Note: the PDK is modified. The flow below ran on ASAP7 with modified .lib files, in which the cells' delays, pin capacitances and power were randomly rescaled. The results are therefore not those of the original ASAP7. The other PDK files (.lef, .gds, wire RC) are unchanged.

<file path="src/rtl/dataflow_deadlock_monitor_if.sv">
// Observation bundle for the dataflow deadlock monitor.
// master = monitored design/environment, slave = monitor.
interface dataflow_deadlock_monitor_if #(
   parameter int N_PROC = 4,
   parameter int IDW    = 2,
   parameter int CNT_W  = 16
);
   logic [N_PROC-1:0]        proc_blk;
   logic [N_PROC-1:0]        proc_done;
   logic [N_PROC*N_PROC-1:0] wait_vec;
   logic                     all_finish;
   logic                     clear;
   logic                     dl_detect;
   logic [IDW-1:0]           dl_origin;
   logic [IDW-1:0]           dl_entry;
   logic [N_PROC-1:0]        dl_visited;
   logic [CNT_W-1:0]         stall_cnt;
   logic                     busy;

   modport master (
      output proc_blk, proc_done, wait_vec, all_finish, clear,
      input  dl_detect, dl_origin, dl_entry, dl_visited, stall_cnt, busy
   );

   modport slave (
      input  proc_blk, proc_done, wait_vec, all_finish, clear,
      output dl_detect, dl_origin, dl_entry, dl_visited, stall_cnt, busy
   );
endinterface

</file>
<file path="src/rtl/dataflow_deadlock_monitor.sv">
// Deadlock monitor for N dataflow processes: qualifies a stable stall,
// then walks the wait-for graph one hop per cycle until a loop closes.
module dataflow_deadlock_monitor #(
   parameter int N_PROC       = 4,
   parameter int IDW          = 2,
   parameter int STALL_CYCLES = 16,
   parameter int CNT_W        = 16
) (
   input logic                        clock,
   input logic                        reset,
   dataflow_deadlock_monitor_if.slave mon
);

   typedef enum logic [2:0] {
      IDLE,
      COUNT,
      WALK,
      HOLDOFF,
      REPORT
   } state_t;

   state_t            state_q;
   logic [N_PROC-1:0] blk_prev_q;
   logic [CNT_W-1:0]  stall_cnt_q;
   logic [IDW-1:0]    origin_q;
   logic [IDW-1:0]    cur_q;
   logic [N_PROC-1:0] visited_q;
   logic [IDW-1:0]    hop_q;
   logic              busy_q;
   logic              dl_detect_q;
   logic [IDW-1:0]    dl_origin_q;
   logic [IDW-1:0]    dl_entry_q;
   logic [N_PROC-1:0] dl_visited_q;

   logic [N_PROC-1:0] blk_eff;
   logic              changed;
   logic [N_PROC-1:0] row;
   logic              nxt_hit;
   logic [IDW-1:0]    nxt_idx;
   logic              nxt_seen;
   logic [IDW-1:0]    org_idx;
   logic [CNT_W-1:0]  cnt_inc_d;

   function automatic logic [IDW-1:0] lsb_idx(input logic [N_PROC-1:0] v);
      logic [IDW-1:0] r;
      r = '0;
      for (int i = N_PROC - 1; i >= 0; i--) begin
         if (v[i]) r = IDW'(i);
      end
      return r;
   endfunction

   function automatic logic [N_PROC-1:0] onehot(input logic [IDW-1:0] i);
      return N_PROC'(1) << i;
   endfunction

   always_comb begin
      blk_eff   = mon.proc_blk & ~mon.proc_done;
      changed   = (blk_eff != blk_prev_q);
      row       = mon.wait_vec[int'(cur_q)*N_PROC +: N_PROC] & blk_eff;
      nxt_hit   = |row;
      nxt_idx   = lsb_idx(row);
      nxt_seen  = visited_q[nxt_idx];
      org_idx   = lsb_idx(blk_eff);
      cnt_inc_d = (&stall_cnt_q) ? stall_cnt_q : stall_cnt_q + 1'b1;
   end

   always_ff @(posedge clock or negedge reset) begin
      if (!reset) begin
         state_q      <= IDLE;
         blk_prev_q   <= '0;
         stall_cnt_q  <= '0;
         origin_q     <= '0;
         cur_q        <= '0;
         visited_q    <= '0;
         hop_q        <= '0;
         busy_q       <= 1'b0;
         dl_detect_q  <= 1'b0;
         dl_origin_q  <= '0;
         dl_entry_q   <= '0;
         dl_visited_q <= '0;
      end else begin
         blk_prev_q <= blk_eff;
         if (mon.clear || mon.all_finish) begin
            state_q      <= IDLE;
            stall_cnt_q  <= '0;
            busy_q       <= 1'b0;
            dl_detect_q  <= 1'b0;
            dl_origin_q  <= '0;
            dl_entry_q   <= '0;
            dl_visited_q <= '0;
         end else begin
            unique case (state_q)
               IDLE: begin
                  if (|blk_eff) begin
                     state_q     <= COUNT;
                     stall_cnt_q <= CNT_W'(1);
                  end else begin
                     stall_cnt_q <= '0;
                  end
               end
               COUNT: begin
                  if (changed || !(|blk_eff)) begin
                     state_q     <= IDLE;
                     stall_cnt_q <= '0;
                  end else begin
                     stall_cnt_q <= cnt_inc_d;
                     if (stall_cnt_q == CNT_W'(STALL_CYCLES - 1)) begin
                        state_q   <= WALK;
                        busy_q    <= 1'b1;
                        origin_q  <= org_idx;
                        cur_q     <= org_idx;
                        visited_q <= onehot(org_idx);
                        hop_q     <= '0;
                     end
                  end
               end
               WALK: begin
                  if (changed) begin
                     state_q     <= IDLE;
                     stall_cnt_q <= '0;
                     busy_q      <= 1'b0;
                  end else if (!nxt_hit) begin
                     state_q <= HOLDOFF;
                     busy_q  <= 1'b0;
                  end else if (nxt_seen) begin
                     state_q      <= REPORT;
                     busy_q       <= 1'b0;
                     dl_detect_q  <= 1'b1;
                     dl_origin_q  <= origin_q;
                     dl_entry_q   <= nxt_idx;
                     dl_visited_q <= visited_q;
                  end else if (hop_q == IDW'(N_PROC - 1)) begin
                     // every node already visited: graph is malformed
                     state_q <= HOLDOFF;
                     busy_q  <= 1'b0;
                  end else begin
                     visited_q <= visited_q | onehot(nxt_idx);
                     cur_q     <= nxt_idx;
                     hop_q     <= hop_q + 1'b1;
                  end
               end
               HOLDOFF: begin
                  if (changed) begin
                     state_q     <= IDLE;
                     stall_cnt_q <= '0;
                  end
               end
               REPORT: begin
                  state_q <= REPORT;
               end
               default: begin
                  state_q <= IDLE;
                  busy_q  <= 1'b0;
               end
            endcase
         end
      end
   end

   assign mon.dl_detect  = dl_detect_q;
   assign mon.dl_origin  = dl_origin_q;
   assign mon.dl_entry   = dl_entry_q;
   assign mon.dl_visited = dl_visited_q;
   assign mon.stall_cnt  = stall_cnt_q;
   assign mon.busy       = busy_q;

endmodule

</file>
<file path="src/flat_wrapper.sv">
// flat-port wrapper written by rule: the top's interface ports become plain ports
module dataflow_deadlock_monitor_flat 
#(
   parameter int N_PROC       = 4,
   parameter int IDW          = 2,
   parameter int STALL_CYCLES = 16,
   parameter int CNT_W        = 16
)
  (clock, reset, mon_proc_blk, mon_proc_done, mon_wait_vec, mon_all_finish, mon_clear, mon_dl_detect, mon_dl_origin, mon_dl_entry, mon_dl_visited, mon_stall_cnt, mon_busy);
  dataflow_deadlock_monitor_if #(.N_PROC(N_PROC), .IDW(IDW), .CNT_W(CNT_W)) mon_i ();
  input logic clock;
  input logic reset;
  input wire logic [$bits(mon_i.proc_blk)-1:0] mon_proc_blk;
  input wire logic [$bits(mon_i.proc_done)-1:0] mon_proc_done;
  input wire logic [$bits(mon_i.wait_vec)-1:0] mon_wait_vec;
  input wire logic [$bits(mon_i.all_finish)-1:0] mon_all_finish;
  input wire logic [$bits(mon_i.clear)-1:0] mon_clear;
  output wire logic [$bits(mon_i.dl_detect)-1:0] mon_dl_detect;
  output wire logic [$bits(mon_i.dl_origin)-1:0] mon_dl_origin;
  output wire logic [$bits(mon_i.dl_entry)-1:0] mon_dl_entry;
  output wire logic [$bits(mon_i.dl_visited)-1:0] mon_dl_visited;
  output wire logic [$bits(mon_i.stall_cnt)-1:0] mon_stall_cnt;
  output wire logic [$bits(mon_i.busy)-1:0] mon_busy;
  assign mon_i.proc_blk = mon_proc_blk;
  assign mon_i.proc_done = mon_proc_done;
  assign mon_i.wait_vec = mon_wait_vec;
  assign mon_i.all_finish = mon_all_finish;
  assign mon_i.clear = mon_clear;
  assign mon_dl_detect = mon_i.dl_detect;
  assign mon_dl_origin = mon_i.dl_origin;
  assign mon_dl_entry = mon_i.dl_entry;
  assign mon_dl_visited = mon_i.dl_visited;
  assign mon_stall_cnt = mon_i.stall_cnt;
  assign mon_busy = mon_i.busy;
  dataflow_deadlock_monitor #(.N_PROC(N_PROC), .IDW(IDW), .STALL_CYCLES(STALL_CYCLES), .CNT_W(CNT_W)) u_core (.clock(clock), .reset(reset), .mon(mon_i));
endmodule
</file>
<file path="config.mk">
export PLATFORM = asap7
export DESIGN_NAME = dataflow_deadlock_monitor_flat
export DESIGN_NICKNAME = d
export VERILOG_FILES = /design/src/rtl/dataflow_deadlock_monitor_if.sv /design/src/rtl/dataflow_deadlock_monitor.sv /design/src/flat_wrapper.sv
export SDC_FILE = /design/constraint.sdc
export NUM_CORES = 1
export LEC_CHECK = 0
export BC_NLDM_LIB_FILES = /design/modified/asap7sc7p5t_AO_RVT_FF_nldm_211120.lib /design/modified/asap7sc7p5t_INVBUF_RVT_FF_nldm_220122.lib /design/modified/asap7sc7p5t_OA_RVT_FF_nldm_211120.lib /design/modified/asap7sc7p5t_SIMPLE_RVT_FF_nldm_211120.lib /design/modified/asap7sc7p5t_SEQ_RVT_FF_nldm_220123.lib
export BUFFER_PORTS_ARGS = -buffer_cell BUFx3_ASAP7_75t_R
export CAP_MARGIN = 0
export CORE_MARGIN = 2
export CORE_UTILIZATION = 52
export CORNER = BC
export CTS_BUF_LIST = BUFx16f_ASAP7_75t_R
export CTS_CLUSTER_DIAMETER = 30
export DETAILED_ROUTE_END_ITERATION = 6
export PLACE_DENSITY_LB_ADDON = 0.05
export SLEW_MARGIN = 20
export SYNTH_ARGS = -nofsm -noshare
export SYNTH_HDL_FRONTEND = slang
export SYNTH_SLANG_ARGS = --single-unit
</file>
<file path="constraint.sdc">
# times in ps, capacitances in fF
create_clock -name clock -period 390 [get_ports clock]
set_input_delay 78 -clock clock [delete_from_list [all_inputs] [get_ports clock]]
set_output_delay 78 -clock clock [all_outputs]
set_load 0.5 [all_outputs]
</file>
<file path="asap7_excerpts/config.mk">
# Excerpt of asap7/config.mk
# A value set with ?= is a default, which the design's own settings replace.
export DONT_USE_CELLS          = *x1p*_ASAP7* *xp*_ASAP7*
export DONT_USE_CELLS          += SDF* ICG*
export IO_PLACER_H             ?= M4
export IO_PLACER_V             ?= M5
export MIN_ROUTING_LAYER       ?= M2
export MIN_CLK_ROUTING_LAYER   ?= M4
export MAX_ROUTING_LAYER       ?= M7
</file>
<file path="asap7_excerpts/tech.lef">
# Excerpt of asap7/lef/asap7_tech_1x_201209.lef
LAYER M2
  TYPE ROUTING ;
  DIRECTION HORIZONTAL ;
  WIDTH 0.018 ;
  PITCH 0.045 0.036 ;
END M2
LAYER M3
  TYPE ROUTING ;
  DIRECTION VERTICAL ;
  PITCH 0.036 ;
  WIDTH 0.018 ;
END M3
LAYER M4
  TYPE ROUTING ;
  DIRECTION HORIZONTAL ;
  PITCH 0.048 ;
  WIDTH 0.024 ;
END M4
LAYER M5
  TYPE ROUTING ;
  DIRECTION VERTICAL ;
  PITCH 0.048 ;
  WIDTH 0.024 ;
END M5
LAYER M6
  TYPE ROUTING ;
  DIRECTION HORIZONTAL ;
  PITCH 0.064 ;
  WIDTH 0.032 ;
END M6
LAYER M7
  TYPE ROUTING ;
  DIRECTION VERTICAL ;
  PITCH 0.064 ;
  WIDTH 0.032 ;
  TYPE ROUTING ;
  DIRECTION VERTICAL ;
END M7
# Excerpt of asap7/lef/asap7sc7p5t_28_R_1x_220121a.lef
SITE asap7sc7p5t
  CLASS CORE ;
  SIZE 0.054 BY 0.270 ;
END asap7sc7p5t
</file>
<file path="asap7_excerpts/setRC.tcl">
# Excerpt of asap7/setRC.tcl
# Resistance in kohm and capacitance in fF, per um of wire. Final timing uses extracted values instead.
set_layer_rc -layer M2 -resistance 4.62311E-02 -capacitance 1.84542E-01
set_layer_rc -layer M3 -resistance 3.63251E-02 -capacitance 1.53955E-01
set_layer_rc -layer M4 -resistance 2.03083E-02 -capacitance 1.89434E-01
set_layer_rc -layer M5 -resistance 1.93005E-02 -capacitance 1.71593E-01
set_layer_rc -layer M6 -resistance 1.18619E-02 -capacitance 1.76146E-01
set_layer_rc -layer M7 -resistance 1.25311E-02 -capacitance 1.47030E-01
set_wire_rc -signal -resistance 3.23151E-02 -capacitance 1.73323E-01
set_wire_rc -clock -resistance 5.13971E-02 -capacitance 1.44549E-01
</file>
<file path="asap7_excerpts/modified/cells.lib">
/* modified .lib: these are not the original PDK's values */
/* An excerpt, not the whole library; the values are the modified ones that the flow read. Cells:
   for some kinds of gate, the type with the most total area after synthesis of run 1. Some cells of
   the worst setup path after layout of run 1 are included. Some of that path's arcs have their
   delay table, with only the index points near the path's slews and loads. Further tables are
   examples, with their first few index points only. Units and nominal conditions, the same in each
   file, are given once. Everything else is left out. */
/* /design/modified/asap7sc7p5t_AO_RVT_FF_nldm_211120.lib (modified) */
library (asap7sc7p5t_AO_RVT_FF_nldm_211120) {
  delay_model : table_lookup;
  capacitive_load_unit (1,ff);
  leakage_power_unit : "1pW";
  time_unit : "1ps";
  voltage_unit : "1V";
  nom_voltage : 0.77;
  lu_table_template (delay_template_7x7_x1) {
    variable_1 : input_net_transition;
    variable_2 : total_output_net_capacitance;
  }
  power_lut_template (power_template_7x7_x1) {
    variable_1 : input_transition_time;
    variable_2 : total_output_net_capacitance;
  }
  cell (AO21x1_ASAP7_75t_R) {
    area : 0.08748;
    leakage_power () {
      value : 104.159;
    }
    pin (Y) {
      direction : output;
      function : "(A1 * A2) + (B)";
      max_capacitance : 46.08;
      timing () {
        related_pin : "A1";
        timing_sense : positive_unate;
        timing_type : combinational;
        cell_rise (delay_template_7x7_x1) {
          index_1 ("5, 10");
          index_2 ("0.72, 1.44, 2.88");
          values ( \
            "12.9208, 15.3044, 19.5738", \
            "13.8408, 16.2283, 20.492" \
          );
        }
      }
      internal_power () {
        related_pin : "B";
        when : "(!A1 * !A2)";
        rise_power (power_template_7x7_x1) {
          index_1 ("5, 10, 20");
          index_2 ("0.72, 1.44, 2.88");
          values ( \
            "0.206775, 0.216502, 0.224938", \
            "0.196846, 0.204851, 0.213582", \
            "0.191033, 0.198289, 0.20751" \
          );
        }
      }
    }
    pin (A1) {
      direction : input;
      capacitance : 0.551807;
    }
    pin (A2) {
      direction : input;
      capacitance : 0.564414;
    }
    pin (B) {
      direction : input;
      capacitance : 0.564672;
    }
  }
}
/* /design/modified/asap7sc7p5t_INVBUF_RVT_FF_nldm_220122.lib (modified) */
library (asap7sc7p5t_INVBUF_RVT_FF_nldm_211120) {
  lu_table_template (delay_template_7x7_x1) {
    variable_1 : input_net_transition;
    variable_2 : total_output_net_capacitance;
  }
  power_lut_template (power_template_7x7_x1) {
    variable_1 : input_transition_time;
    variable_2 : total_output_net_capacitance;
  }
  cell (BUFx2_ASAP7_75t_R) {
    area : 0.0729;
    leakage_power () {
      value : 69.5829;
    }
    pin (Y) {
      direction : output;
      function : "A";
      max_capacitance : 92.16;
      timing () {
        related_pin : "A";
        timing_sense : positive_unate;
        timing_type : combinational;
        cell_rise (delay_template_7x7_x1) {
          index_1 ("5, 10, 20");
          index_2 ("1.44, 2.88, 5.76");
          values ( \
            "18.9928, 22.4158, 28.4854", \
            "21.275, 24.6892, 30.7625", \
            "25.3194, 28.7123, 34.7702" \
          );
        }
      }
    }
    pin (A) {
      direction : input;
      capacitance : 0.577042;
    }
  }
  cell (INVx1_ASAP7_75t_R) {
    area : 0.04374;
    leakage_power () {
      value : 21.2005;
    }
    pin (Y) {
      direction : output;
      function : "!A";
      max_capacitance : 46.08;
      timing () {
        related_pin : "A";
        timing_sense : negative_unate;
        timing_type : combinational;
        cell_rise (delay_template_7x7_x1) {
          index_1 ("5, 10, 20");
          index_2 ("0.72, 1.44");
          values ( \
            "7.1558, 9.8767", \
            "9.19217, 12.1936", \
            "12.074, 16.0609" \
          );
        }
      }
      internal_power () {
        related_pin : "A";
        rise_power (power_template_7x7_x1) {
          index_1 ("5, 10");
          index_2 ("0.72, 1.44, 2.88");
          values ( \
            "0.212315, 0.218665, 0.223875", \
            "0.204423, 0.208245, 0.212112" \
          );
        }
      }
    }
    pin (A) {
      direction : input;
      capacitance : 0.622182;
    }
  }
}
/* /design/modified/asap7sc7p5t_OA_RVT_FF_nldm_211120.lib (modified) */
library (asap7sc7p5t_OA_RVT_FF_nldm_211120) {
  lu_table_template (delay_template_7x7_x1) {
    variable_1 : input_net_transition;
    variable_2 : total_output_net_capacitance;
  }
  cell (OA211x2_ASAP7_75t_R) {
    area : 0.11664;
    pin (Y) {
      direction : output;
      function : "(A1 * B * C) + (A2 * B * C)";
      max_capacitance : 92.16;
      timing () {
        related_pin : "A2";
        timing_sense : positive_unate;
        timing_type : combinational;
        cell_fall (delay_template_7x7_x1) {
          index_1 ("10, 20, 40, 80");
          index_2 ("2.88, 5.76, 11.52");
          values ( \
            "26.3436, 30.8953, 38.6125", \
            "29.4031, 33.9049, 41.622", \
            "35.0184, 39.5436, 47.3294", \
            "43.6046, 48.3554, 56.2732" \
          );
        }
      }
    }
    pin (A1) {
      direction : input;
      capacitance : 0.535754;
    }
    pin (A2) {
      direction : input;
      capacitance : 0.564715;
    }
    pin (B) {
      direction : input;
      capacitance : 0.432647;
    }
    pin (C) {
      direction : input;
      capacitance : 0.442788;
    }
  }
  cell (OA21x2_ASAP7_75t_R) {
    area : 0.10206;
    leakage_power () {
      value : 138.52;
    }
    pin (Y) {
      direction : output;
      function : "(A1 * B) + (A2 * B)";
      max_capacitance : 92.16;
    }
    pin (A1) {
      direction : input;
      capacitance : 0.612173;
    }
    pin (A2) {
      direction : input;
      capacitance : 0.642005;
    }
    pin (B) {
      direction : input;
      capacitance : 0.629958;
    }
  }
}
/* /design/modified/asap7sc7p5t_SIMPLE_RVT_FF_nldm_211120.lib (modified) */
library (asap7sc7p5t_SIMPLE_RVT_FF_nldm_250407) {
  lu_table_template (delay_template_7x7) {
    variable_1 : input_net_transition;
    variable_2 : total_output_net_capacitance;
  }
  cell (AND3x1_ASAP7_75t_R) {
    area : 0.08748;
    cell_leakage_power : 48.3617;
    leakage_power () {
      value : 48.3617;
    }
    pin (Y) {
      direction : output;
      function : "(A * B * C)";
      max_capacitance : 46.08;
      timing () {
        related_pin : "A";
        timing_sense : positive_unate;
        timing_type : combinational;
        cell_rise (delay_template_7x7) {
          index_1 ("5, 10, 20");
          index_2 ("0.72, 1.44");
          values ( \
            "22.1275, 25.7238", \
            "23.8915, 27.4678", \
            "27.3883, 30.9833" \
          );
        }
      }
    }
    pin (A) {
      direction : input;
      capacitance : 0.718654;
    }
    pin (B) {
      direction : input;
      capacitance : 0.673692;
    }
    pin (C) {
      direction : input;
      capacitance : 0.709959;
    }
  }
  cell (NAND2x1_ASAP7_75t_R) {
    area : 0.08748;
    cell_leakage_power : 81.7855;
    leakage_power () {
      value : 81.7855;
    }
    pin (Y) {
      direction : output;
      function : "(!A) + (!B)";
      max_capacitance : 46.08;
      timing () {
        related_pin : "A";
        timing_sense : negative_unate;
        timing_type : combinational;
        cell_rise (delay_template_7x7) {
          index_1 ("5, 10");
          index_2 ("0.72, 1.44, 2.88");
          values ( \
            "7.057, 8.87905, 12.4209", \
            "8.54852, 10.3815, 13.9474" \
          );
        }
      }
    }
    pin (A) {
      direction : input;
      capacitance : 1.20846;
    }
    pin (B) {
      direction : input;
      capacitance : 1.21022;
    }
  }
  cell (NOR2x1_ASAP7_75t_R) {
    area : 0.08748;
    cell_leakage_power : 61.011;
    leakage_power () {
      value : 61.011;
    }
    pin (Y) {
      direction : output;
      function : "(!A * !B)";
      max_capacitance : 46.08;
      timing () {
        related_pin : "A";
        timing_sense : negative_unate;
        timing_type : combinational;
        cell_fall (delay_template_7x7) {
          index_1 ("40, 80");
          index_2 ("0.72, 1.44, 2.88");
          values ( \
            "19.4062, 23.6148, 30.5852", \
            "25.2867, 30.6933, 39.8962" \
          );
        }
      }
    }
    pin (A) {
      direction : input;
      capacitance : 1.1766;
    }
    pin (B) {
      direction : input;
      capacitance : 1.19253;
    }
  }
  cell (OR3x1_ASAP7_75t_R) {
    area : 0.08748;
    cell_leakage_power : 56.7892;
    leakage_power () {
      value : 56.7892;
    }
    pin (Y) {
      direction : output;
      function : "(A) + (B) + (C)";
      max_capacitance : 46.08;
    }
    pin (A) {
      direction : input;
      capacitance : 0.581789;
    }
    pin (B) {
      direction : input;
      capacitance : 0.545736;
    }
    pin (C) {
      direction : input;
      capacitance : 0.575179;
    }
  }
  cell (OR3x2_ASAP7_75t_R) {
    area : 0.10206;
    pin (Y) {
      direction : output;
      function : "(A) + (B) + (C)";
      max_capacitance : 92.16;
      timing () {
        related_pin : "A";
        timing_sense : positive_unate;
        timing_type : combinational;
        cell_fall (delay_template_7x7) {
          index_1 ("20, 40, 80");
          index_2 ("1.44, 2.88, 5.76");
          values ( \
            "39.9421, 44.271, 51.3064", \
            "48.1054, 52.5165, 59.5741", \
            "60.0179, 64.4911, 71.7797" \
          );
        }
      }
    }
    pin (A) {
      direction : input;
      capacitance : 0.582568;
    }
    pin (B) {
      direction : input;
      capacitance : 0.545689;
    }
    pin (C) {
      direction : input;
      capacitance : 0.572633;
    }
  }
  cell (OR4x2_ASAP7_75t_R) {
    area : 0.11664;
    pin (Y) {
      direction : output;
      function : "(A) + (B) + (C) + (D)";
      max_capacitance : 92.16;
      timing () {
        related_pin : "C";
        timing_sense : positive_unate;
        timing_type : combinational;
        cell_fall (delay_template_7x7) {
          index_1 ("20, 40, 80");
          index_2 ("1.44, 2.88, 5.76");
          values ( \
            "50.3203, 55.1996, 63.0146", \
            "55.3522, 60.2411, 68.0689", \
            "63.311, 68.3776, 76.4769" \
          );
        }
      }
    }
    pin (A) {
      direction : input;
      capacitance : 0.584688;
    }
    pin (B) {
      direction : input;
      capacitance : 0.546433;
    }
    pin (C) {
      direction : input;
      capacitance : 0.544398;
    }
    pin (D) {
      direction : input;
      capacitance : 0.560446;
    }
  }
  cell (OR5x1_ASAP7_75t_R) {
    area : 0.11664;
    pin (Y) {
      direction : output;
      function : "(A) + (B) + (C) + (D) + (E)";
      max_capacitance : 46.08;
      timing () {
        related_pin : "B";
        timing_sense : positive_unate;
        timing_type : combinational;
        cell_fall (delay_template_7x7) {
          index_1 ("10, 20, 40");
          index_2 ("0.72, 1.44, 2.88");
          values ( \
            "42.5773, 47.3011, 54.9806", \
            "45.6619, 50.3897, 58.048", \
            "51.7009, 56.4935, 64.2141" \
          );
        }
      }
    }
    pin (A) {
      direction : input;
      capacitance : 0.504933;
    }
    pin (B) {
      direction : input;
      capacitance : 0.465005;
    }
    pin (C) {
      direction : input;
      capacitance : 0.463222;
    }
    pin (D) {
      direction : input;
      capacitance : 0.463583;
    }
    pin (E) {
      direction : input;
      capacitance : 0.499868;
    }
  }
  cell (TIEHIx1_ASAP7_75t_R) {
    area : 0.04374;
    cell_leakage_power : 0.579447;
    leakage_power () {
      value : 0.579447;
    }
    pin (H) {
      direction : output;
      function : "1";
    }
  }
}
/* /design/modified/asap7sc7p5t_SEQ_RVT_FF_nldm_220123.lib (modified) */
library (asap7sc7p5t_SEQ_RVT_FF_nldm_220123) {
  lu_table_template (delay_template_7x7) {
    variable_1 : input_net_transition;
    variable_2 : total_output_net_capacitance;
  }
  power_lut_template (passive_power_template_7x1) {
    variable_1 : input_transition_time;
  }
  cell (DFFASRHQNx1_ASAP7_75t_R) {
    area : 0.37908;
    leakage_power () {
      value : 162.07;
    }
    pin (QN) {
      direction : output;
      function : "IQN";
      max_capacitance : 46.08;
      timing () {
        related_pin : "CLK";
        timing_sense : non_unate;
        timing_type : rising_edge;
        cell_fall (delay_template_7x7) {
          index_1 ("5, 10, 20, 40");
          index_2 ("0.72, 1.44");
          values ( \
            "42.366, 46.9112", \
            "44.1433, 48.6944", \
            "47.3939, 51.9377", \
            "52.208, 56.748" \
          );
        }
      }
    }
    pin (CLK) {
      direction : input;
      capacitance : 0.644035;
      internal_power () {
        when : "(!D * !RESETN * !SETN * !QN)";
        rise_power (passive_power_template_7x1) {
          index_1 ("5, 10");
          values ( \
            "0.511785, 0.50438" \
          );
        }
      }
    }
    pin (D) {
      direction : input;
      capacitance : 0.797989;
    }
    pin (RESETN) {
      direction : input;
      capacitance : 1.02772;
    }
    pin (SETN) {
      direction : input;
      capacitance : 1.49051;
    }
    ff (IQN,IQNN) {
      clear : "!SETN";
      clocked_on : "CLK";
      next_state : "!D";
      preset : "!RESETN";
    }
  }
}
</file>
# results with the modified .lib
== Yosys cells after proc, flatten, opt, wreduce, memory -nomap -nowiden ==
Cells that the tools add are included.
W data, S select, Z words.
Word-level totals
  logic and storage cells: 142
  memories: 0
  bits in writable memories: 0
  input port bits: 28
  latch bits: 0
  register bits after elaboration: 43
  output and inout port bits: 26
  ROM bits: 0
Cells by class
  multiplexer cells: 75
  add/subtract/negate cells: 2
  reduce and logical (&&, ||, !) cells: 20
  bitwise operators: 6
  shifts and indexed selects: 3
  $lt $le $gt $ge: 1
  div/mod/pow operators: 0
  eq/ne operators: 23
  $mul: 0
Operator list (count)
  $mux W16: 4
  $mux W2: 30
  $pmux W16 S3: 1
  $mux W4: 11
  $mux W3: 9
  $add A16 B1 Y16 const B: 1
  $eq A16 B4 Y1 const B: 1
  $reduce_and A16 Y1: 1
  $reduce_and A4 Y1: 4
  $shiftx A16 B5 Y4: 1
  $pmux W3 S5: 1
  $mux W1: 14
  $ne A3 B1 Y1 const B: 4
  $ne A2 B2 Y1 const B: 5
  $and A4 B4 Y4: 2
  $pmux W2 S2: 2
  $pmux W4 S2: 1
  $reduce_and A8 Y1: 1
  $reduce_bool A2 Y1: 4
  $reduce_or A4 Y1: 2
  $shl A1 B2 Y4 const A: 2
  $eq A3 B2 Y1 const B: 2
  $ne A2 B1 Y1 const B: 3
  $ne A6 B5 Y1 const B: 1
  21 further kinds: 23

== Longest topological paths before layout ==
Gate-level depths: netlist of run 1.
  depth in word-level cells: 14
  depth in mapped cells: 12
  gate-level depth less buffers: 8

== Worst setup path before layout of run 1 ==
No wires, ideal clock.
  path kind: register to register
  from: register u_core.stall_cnt_q[2] (netlist: u_core.mon.stall_cnt[2])
  to: register u_core.stall_cnt_q[9] (netlist: u_core.mon.stall_cnt[9])
  buffers on the path: 1
  arrival: 386.7 ps
  required time: 372.9 ps
  stages on the path, launching flop included: 10
  path slack: -13.8 ps
  setup time: 17.1 ps
  cell sequence: DFFASRHQNx1 -> OR4x2 -> OR4x2 -> OR3x2 -> OR5x1 -> OA211x2 -> NOR2x2 -> BUFx6f -> AO21x1 -> OA21x2
On the way
  word-level cells in the longest chain between the ends: 5
  elaborated cells on any way between the ends: 8
  classes of those cells: add/sub (1); eq/ne (1); mux (4); reduce/logical (2)
RTL lines
  start: declaration: RTL line dataflow_deadlock_monitor.sv:24  | logic [CNT_W-1:0] stall_cnt_q;
  start signal: assignment: RTL line dataflow_deadlock_monitor.sv:107  | stall_cnt_q <= cnt_inc_d;
  $add A16 B1 Y16: RTL line dataflow_deadlock_monitor.sv:65  | cnt_inc_d = (&stall_cnt_q) ? stall_cnt_q : stall_cnt_q + 1'b1;
  $mux W16: RTL line dataflow_deadlock_monitor.sv:65
  $mux W16: RTL line dataflow_deadlock_monitor.sv:103  | if (changed || !(|blk_eff)) begin
  $pmux W16 S3: RTL line dataflow_deadlock_monitor.sv:93  | unique case (state_q)
  $mux W16: RTL line dataflow_deadlock_monitor.sv:84  | if (mon.clear || mon.all_finish) begin
Parallel ways exist; a longest one is shown, timed or not. The select of a mux whose other input is x is not followed.
A chain may end at the register's enable or synchronous reset.

== Final worst setup path of run 1 ==
  from: register u_core.stall_cnt_q[0] (netlist: u_core.mon.stall_cnt[0])
  to: register u_core.stall_cnt_q[7] (netlist: u_core.mon.stall_cnt[7])
The elaborated chain is that of the path after synthesis.

== The excerpt's cells in the synthesized netlist of run 1 ==
Cells by type
  DFFASRHQNx1: count 43, area of all instances 16.300 µm²
  AO21x1: count 35, area of all instances 3.062 µm²
  INVx1: count 58, area of all instances 2.537 µm²
  NAND2x1: count 26, area of all instances 2.274 µm²
  OA21x2: count 22, area of all instances 2.245 µm²
  OA211x2: count 17, area of all instances 1.983 µm²
  AND3x1: count 19, area of all instances 1.662 µm²
  OR3x1: count 15, area of all instances 1.312 µm²
  BUFx2: count 13, area of all instances 0.948 µm²
  NOR2x1: count 8, area of all instances 0.700 µm²
  OR4x2: count 4, area of all instances 0.467 µm²
  OR5x1: count 2, area of all instances 0.233 µm²
  OR3x2: count 1, area of all instances 0.102 µm²
  TIEHIx1: count 1, area of all instances 0.044 µm²
  types not in the excerpt (20): count 90, area of all instances 10.381 µm²
  total: count 354, area of all instances 44.250 µm²

== Cell delays on the worst setup path of the routed design of run 1 ==
Extracted parasitics: loads include the wires, and delays are computed at the effective capacitance, not at the whole load.
Start of the path
  path kind: register to register
  launch clock arrival: 49.3 ps
Arc by arc
  DFFASRHQNx1: pins CLK->QN, edge in and out rise->fall, input wire delay 0.0 ps, slew at the input 15.3 ps, fanout 2, load 1.43 fF, arc delay 50.3 ps, arrival at the output 99.6 ps
  OR4x2: pins C->Y, edge in and out fall->fall, input wire delay 0.1 ps, slew at the input 22.0 ps, fanout 2, load 1.76 fF, arc delay 51.8 ps, arrival at the output 151.5 ps
  OR4x2: pins D->Y, edge in and out fall->fall, input wire delay 0.2 ps, slew at the input 19.1 ps, fanout 4, load 3.66 fF, arc delay 56.9 ps, arrival at the output 208.7 ps
  OR3x2: pins A->Y, edge in and out fall->fall, input wire delay 0.7 ps, slew at the input 27.9 ps, fanout 6, load 4.34 fF, arc delay 50.8 ps, arrival at the output 260.3 ps
  OR5x1: pins B->Y, edge in and out fall->fall, input wire delay 0.7 ps, slew at the input 28.1 ps, fanout 2, load 1.21 fF, arc delay 51.3 ps, arrival at the output 312.3 ps
  OA211x2: pins A2->Y, edge in and out fall->fall, input wire delay 0.0 ps, slew at the input 21.2 ps, fanout 4, load 7.61 fF, arc delay 36.5 ps, arrival at the output 348.8 ps
  NOR2x2: pins B->Y, edge in and out fall->rise, input wire delay 0.2 ps, slew at the input 27.5 ps, fanout 8, load 7.20 fF, arc delay 27.7 ps, arrival at the output 376.7 ps
  NOR2x1: pins A->Y, edge in and out rise->fall, input wire delay 2.0 ps, slew at the input 47.5 ps, fanout 1, load 1.20 fF, arc delay 23.4 ps, arrival at the output 402.1 ps
  OAI21x1: pins A2->Y, edge in and out fall->rise, input wire delay 0.1 ps, slew at the input 25.4 ps, fanout 1, load 0.98 fF, arc delay 12.2 ps, arrival at the output 414.4 ps
At the end point
  arrival: 414.5 ps
  required time: 424.0 ps
  path slack: 9.5 ps

# results with the modified .lib
==> results of run 1 <==
## Yosys cell counts (all sizes together), types with 14 or more instances
library cell and count:
AO21 35, DFFASRHQN 43, AND2 14, OR4 14, OR3 18, OAI21 14, OA21 22, OA211 17
INV 58, NAND2 26, AND3 19, BUF 15
## routing by layer
layer	wire length, um	share of wire [%]
M2	368	38
M3	448	46
M4	116	12
M5	43	4.4
M6	0	0
M7	0	0
## area by class of cell
class	count	area (um^2)
clock buffer	6	1.92
clock inverter	2	0.394
fill	461	26.3
inverter	58	2.54
multi-input combinational	238	24.3
sequential	43	16.3
tap	66	1.92
tie	43	1.88
timing repair buffer	66	5.77
## logic make-up (layout without fill, tap and decap cells)
family	Yosys count	after routing	share of synthesized area, %
buf+inv	73	132	8.43
simple gates	126	127	27.0
other cells	1	43	0.0988
flops	43	43	36.8
compound gates	111	111	27.6
## critical path, stage by stage (launching register included)
cell,delay [ps]
DFFASRHQNx1,50
OR4x2,52
OR4x2,57
OR3x2,51
OR5x1,51
OA211x2,36
NOR2x2,28
NOR2x1,23
OAI21x1,12
## sequential cells by signal (all words and copies together) (netlist names)
name / cells
u_core.mon.dl_detect: 1
u_core.origin_q: 2
u_core.visited_q: 4
u_core.mon.busy: 1
u_core.mon.stall_cnt: 16
u_core.cur_q: 2
u_core.mon.dl_entry: 2
u_core.mon.dl_origin: 2
u_core.state_q: 3
u_core.blk_prev_q: 4
u_core.mon.dl_visited: 4
u_core.hop_q: 2
## repair_timing
item / in CTS / in global routing
endpoints found under the setup margin: 0 / 8
setup buffers: 0 / 0
hold buffers: 0 / 0
gates resized for setup: 0 / 1
## report_power, final
part           internal (mW)  leakage (nW)  total, mW  switching [mW]
sequential             0.196          3.82      0.220          0.0237
clock                  0.163          1.66      0.245          0.0828
combinational          0.116          24.9      0.205          0.0882
## final timing paths
check | end | slack [ps] | depth (start not counted)
worst max-delay path | u_core.mon.stall_cnt[7] | 10 | 8
min in group asynchronous | u_core.mon.stall_cnt[0] | 59 | 1
max in group asynchronous | u_core.visited_q[1] | 289 | 1
worst min-delay path | u_core.mon.dl_detect | 46 | 1
worst min register to register | u_core.mon.dl_detect | 46 | 1
worst max register to register | u_core.mon.stall_cnt[7] | 10 | 8
## through the flow
step                      hold slack (ps)  setup TNS, ps  std cells  worst slack [ps]  utilization (%)
after floorplan                      43.7          -49.6        396             -11.1                -
after global placement               45.6              0        513              13.0             64.7
after detailed placement             45.8              0        513              9.18             64.7
after CTS                            46.0              0        521              5.70             67.5
after global routing                 47.8              0        522              1.53             67.7
final                                45.5              0        522              9.55             67.7
==> impl_metrics.env, run 1 <==
export IMPL_status="completed"
export IMPL_cts_num_sinks=43
export IMPL_fmax_mhz=2630
export IMPL_grt_pass1_wl_um=1560
export IMPL_yosysSeqAreaShare_pct=36.8
export IMPL_core_area_um2=81.3
export IMPL_post_route_min_period_ps=380
export IMPL_placed_area_um2=52.6
export IMPL_die_h_um=13.2
export IMPL_finalCritPeriodShare_pct=97.6
export IMPL_layout_common_cells="66 x BUFx3, 58 x INVx1, 43 x DFFASRHQNx1, 43 x TIEHIx1, 35 x AO21x1"
export IMPL_portBuffers=53
export IMPL_dieArea_um2=175
export IMPL_drive_above_1_share_pct=31.8
export IMPL_yosysTopAreaCell="DFFASRHQNx1"
export IMPL_hold_violations=0
export IMPL_cts_tree="done"
export IMPL_tightest_slew_ps=185
export IMPL_p_leak_nw=30.4
export IMPL_hold_start="u_core.mon.dl_detect"
export IMPL_clk_latency_ps=50
export IMPL_cts_root_buf="BUFx16f"
export IMPL_gp_congestion=0.573
export IMPL_start_util_pct=54.4
export IMPL_setup_viol=0
export IMPL_nets=483
export IMPL_drt_iter0_markers=94
export IMPL_first_global_vias=3174
export IMPL_die_w_um=13.2
export IMPL_ant_nets=0
export IMPL_vias=3614
export IMPL_arrival_ps=414
export IMPL_area_delta_synth_final_pct=24.4
export IMPL_final_max_slew_viol_count=0
export IMPL_drtPass1Iterations=4
export IMPL_rsz0062_at_grt="no"
export IMPL_numCtsBuffers=5
export IMPL_clkTransAtPathRegs_ps=15
export IMPL_routed_via_density=6.92
export IMPL_p_total_uw=670
export IMPL_timing_rr_start="u_core.mon.stall_cnt[0]"
export IMPL_ys_ff_latch=43
export IMPL_post_synth_top_area_fraction_pct=36.8
export IMPL_synth_area_um2=44.3
export IMPL_wire_per_inst_um=1.87
export IMPL_grt_max_degree=44
export IMPL_drt_total_wl_um=976
export IMPL_grt_most_used_layer="M2"
export IMPL_num_antenna_cells=0
export IMPL_overflow=0
export IMPL_syn_inst=354
export IMPL_avgSynthCellArea_um2=0.125
export IMPL_hold_path_class="flop to flop"
export IMPL_clockBufferDepth=2
export IMPL_relSlewSlack_pct=42.3
export IMPL_final_area_um2=55.1
export IMPL_max_cap_viol_count=0
export IMPL_drc_errors=0
export IMPL_cp_start_kind="flop"
export IMPL_netlist_top_cells_area="DFFASRHQNx1 37%, AO21x1 6.9%, INVx1 5.7%"
export IMPL_synthArstFlopShare_pct=100
export IMPL_grt_use_total_pct=6.61
export IMPL_crit_start="u_core.mon.stall_cnt[0]"
export IMPL_grtUsagem4_pct=2.05
export IMPL_layout_commonest_cell="BUFx3"
export IMPL_power_density_nw_per_um2=12200
export IMPL_finClkSkew_ps=4.10
export IMPL_ir_drop_uv=5690
export IMPL_use_m3_pct=12.4
export IMPL_synth_flop_cell="DFFASRHQNx1"
export IMPL_worstPathMaxFanout=8
export IMPL_dp_hpwl_um=773
export IMPL_yosys_warnings=1
export IMPL_fp_row_count=33
export IMPL_ios=54
export IMPL_setup_worst_path_class="flop to flop"
export IMPL_h_tree_depth=2
export IMPL_end_kind="flop"
export IMPL_crit_required_ps=424
export IMPL_grtUsagem2_pct=15.7
export IMPL_ys_types=34
Note: power is estimated with default switching activity, not from simulation.
==> run 2, diff against run 1 <==
==> constraint.sdc (replaced) <==
# times in ps, capacitances in fF
create_clock -name clock -period 317 [get_ports clock]
set_input_delay 63.4 -clock clock [delete_from_list [all_inputs] [get_ports clock]]
set_output_delay 63.4 -clock clock [all_outputs]
set_load 0.5 [all_outputs]
# results with the modified .lib
==> impl_metrics.env, run 2 (same netlist as run 1, synthesis figures left out) <==
export IMPL_area_delta_synth_final_pct=37.3
export IMPL_end_kind="flop"
export IMPL_hold_path_class="input pin to asynchronous set/reset pin"
export IMPL_drt_iter0_markers=115
export IMPL_start_util_pct=54.4
export IMPL_cp_top_family="simple AND/OR/NAND/NOR gates"
export IMPL_overflow=0
export IMPL_wl_m2_um=401
export IMPL_pwr_share_clk_pct=31.6
export IMPL_post_route_min_period_ps=358
export IMPL_cts_tree="done"
export IMPL_cpMostUsedCell="OR4x2"
export IMPL_ant_nets=0
export IMPL_grt_pass1_wl_um=1770
export IMPL_die_h_um=13.2
export IMPL_finalCritPeriodShare_pct=113
export IMPL_cts_root_buf="BUFx16f"
export IMPL_dr_wl_m4_um=140
export IMPL_fp_row_count=33
export IMPL_final_area_um2=60.8
export IMPL_num_antenna_cells=0
export IMPL_drc_errors=0
export IMPL_power_density_nw_per_um2=14000
export IMPL_routed_via_density=6.83
export IMPL_ios=54
export IMPL_layout_common_cells="109 x BUFx3, 58 x INVx1, 43 x DFFASRHQNx1, 43 x TIEHIx1, 33 x AO21x1"
export IMPL_gp_congestion=0.583
export IMPL_clk_latency_ps=50
export IMPL_final_max_slew_viol_count=0
export IMPL_largest_reg_flops=16
export IMPL_clockBufferDepth=2
export IMPL_wire_per_inst_um=1.88
export IMPL_hold_violations=0
export IMPL_first_global_vias=3586
export IMPL_clkTransAtPathRegs_ps=14
export IMPL_finClkSkew_ps=3.95
export IMPL_rsz0062_at_grt="yes"
export IMPL_setup_viol=35
export IMPL_cts_num_sinks=43
export IMPL_dp_hpwl_um=842
export IMPL_tightest_slew_ps=181
export IMPL_power_switching_uw=253
export IMPL_cp_depth=8
export IMPL_worstPathMaxFanout=8
export IMPL_numCtsBuffers=5
export IMPL_violations="negative setup slack"
export IMPL_dp_cells=559
export IMPL_combinationalPowerShare_pct=37.3
export IMPL_nets=537
export IMPL_r2r_worst_path_cells=8
export IMPL_holdWs_ps=44.2
export IMPL_fmax_mhz=2790
export IMPL_drt_total_wl_um=1080
export IMPL_seqPwrFrac_pct=31.1
export IMPL_crit_required_ps=350
export IMPL_setup_worst_path_class="flop to flop"
export IMPL_h_tree_depth=2
export IMPL_cp_slowest_cell="OR4x2"
export IMPL_p_int_uw=596
export IMPL_ir_drop_uv=4620
export IMPL_core_area_um2=81.3
export IMPL_p_leak_nw=36.6
export IMPL_fin_ws_ps=-41.5
export IMPL_relSlewSlack_pct=43.5
export IMPL_drtPass1Iterations=4
export IMPL_max_cap_viol_count=0
export IMPL_layoutNonFillerInstCount=576
export IMPL_p_sw_share_pct=29.8
export IMPL_status="complete, but fails checks"
export IMPL_portBuffers=53
export IMPL_grt_use_total_pct=7.54
export IMPL_grt_max_degree=44
export IMPL_cp_start_kind="flop"
export IMPL_drive_above_1_share_pct=40.6
export IMPL_dieArea_um2=175
export IMPL_cp_num_buf_inv=0
export IMPL_layout_commonest_cell="BUFx3"
export IMPL_vias=3933
export IMPL_placed_area_um2=57.2
export IMPL_pre_cts_ws_ps=-45.5
export IMPL_m3_length_um=503
export IMPL_arrival_ps=391
export IMPL_die_w_um=13.2
export IMPL_cpPeakStageDelay_ps=53
export IMPL_path_cells="OR4x2 -> OR4x2 -> OR3x2 -> OR5x1 -> OA211x2 -> NOR2x2 -> AO21x1 -> OA21x2"
-- run 2: cell types whose count changed in the layout (fill, tap and decap cells not counted), moves of 2 or more --
cell | previous run | this run
BUFx3 | 66 | 109
BUFx6f | 0 | 11
AND2x2 | 14 | 9
AND2x4 | 0 | 5
AO21x1 | 35 | 33
AO21x2 | 0 | 2
NOR2x1 | 8 | 6
NOR2x2 | 2 | 4
-- run 2: final cells by class --
cell class                 instances  area (um^2)
clock inverter                     3        0.219
timing repair buffer             120         11.1
tie                               43         1.88
tap                               66         1.92
clock buffer                       5         1.60
inverter                          58         2.55
sequential                        43         16.3
multi-input combinational        238         25.1
fill                             440         20.6
-- run 2: power groups by stage --
stage          sequential, mW  combinational (mW)  clock [mW]
4_1_cts                 0.264               0.307       0.269
5_1_grt                 0.265               0.327       0.277
3_5_place_dp            0.269               0.286           0
2_1_floorplan           0.262               0.237           0
6_report                0.264               0.317       0.268
3_3_place_gp            0.268               0.283           0
-- run 2: layer usage --
| layer | vias up | share of wire [%] | GRT usage, % |
|---|---|---|---|
| M5 | 0 | 3.5 | 2.14 |
| M3 | 268 | 46 | 14.3 |
| M6 | 0 | 0 | 0 |
| M4 | 36 | 13 | 2.67 |
| M2 | 2124 | 37 | 17.8 |
| M7 | - | 0 | 0 |
| M1 | 1505 | - | - |
-- run 2: worst paths after layout --
path	startpoint	to	slack, ps
max in group asynchronous	reset	u_core.mon.stall_cnt[10]	234
hold / removal	reset	u_core.mon.stall_cnt[6]	44
min in group clock	u_core.mon.dl_detect	u_core.mon.dl_detect	46
hold reg to reg	u_core.mon.dl_detect	u_core.mon.dl_detect	46
setup reg to reg	u_core.mon.stall_cnt[3]	u_core.mon.stall_cnt[10]	-41
setup / recovery	u_core.mon.stall_cnt[3]	u_core.mon.stall_cnt[10]	-41
-- run 2: per-stage QoR --
stage          total power, mW  utilization [%]  TNS [ps]
5_1_grt                  0.869             74.7      -970
3_3_place_gp             0.552             70.4      -597
2_1_floorplan            0.499                -     -1107
4_1_cts                  0.840             74.0      -539
3_5_place_dp             0.555             70.4      -734
6_report                 0.849             74.7      -697
-- run 2: what timing repair did --
action	in CTS	in global routing
hold buffers	0	0
resized for setup	13	7
gates cloned	2	0
pin swaps	24	14
setup buffers	4	3
endpoints found under the setup margin	35	36
-- run 2: worst register-to-register path: cells and delay by family, from the launching register on --
family           cells  stage delay [ps]
AND/OR/NAND/NOR      5              223
AO/OA/AOI/OAI        3               69
flip-flops           1               50
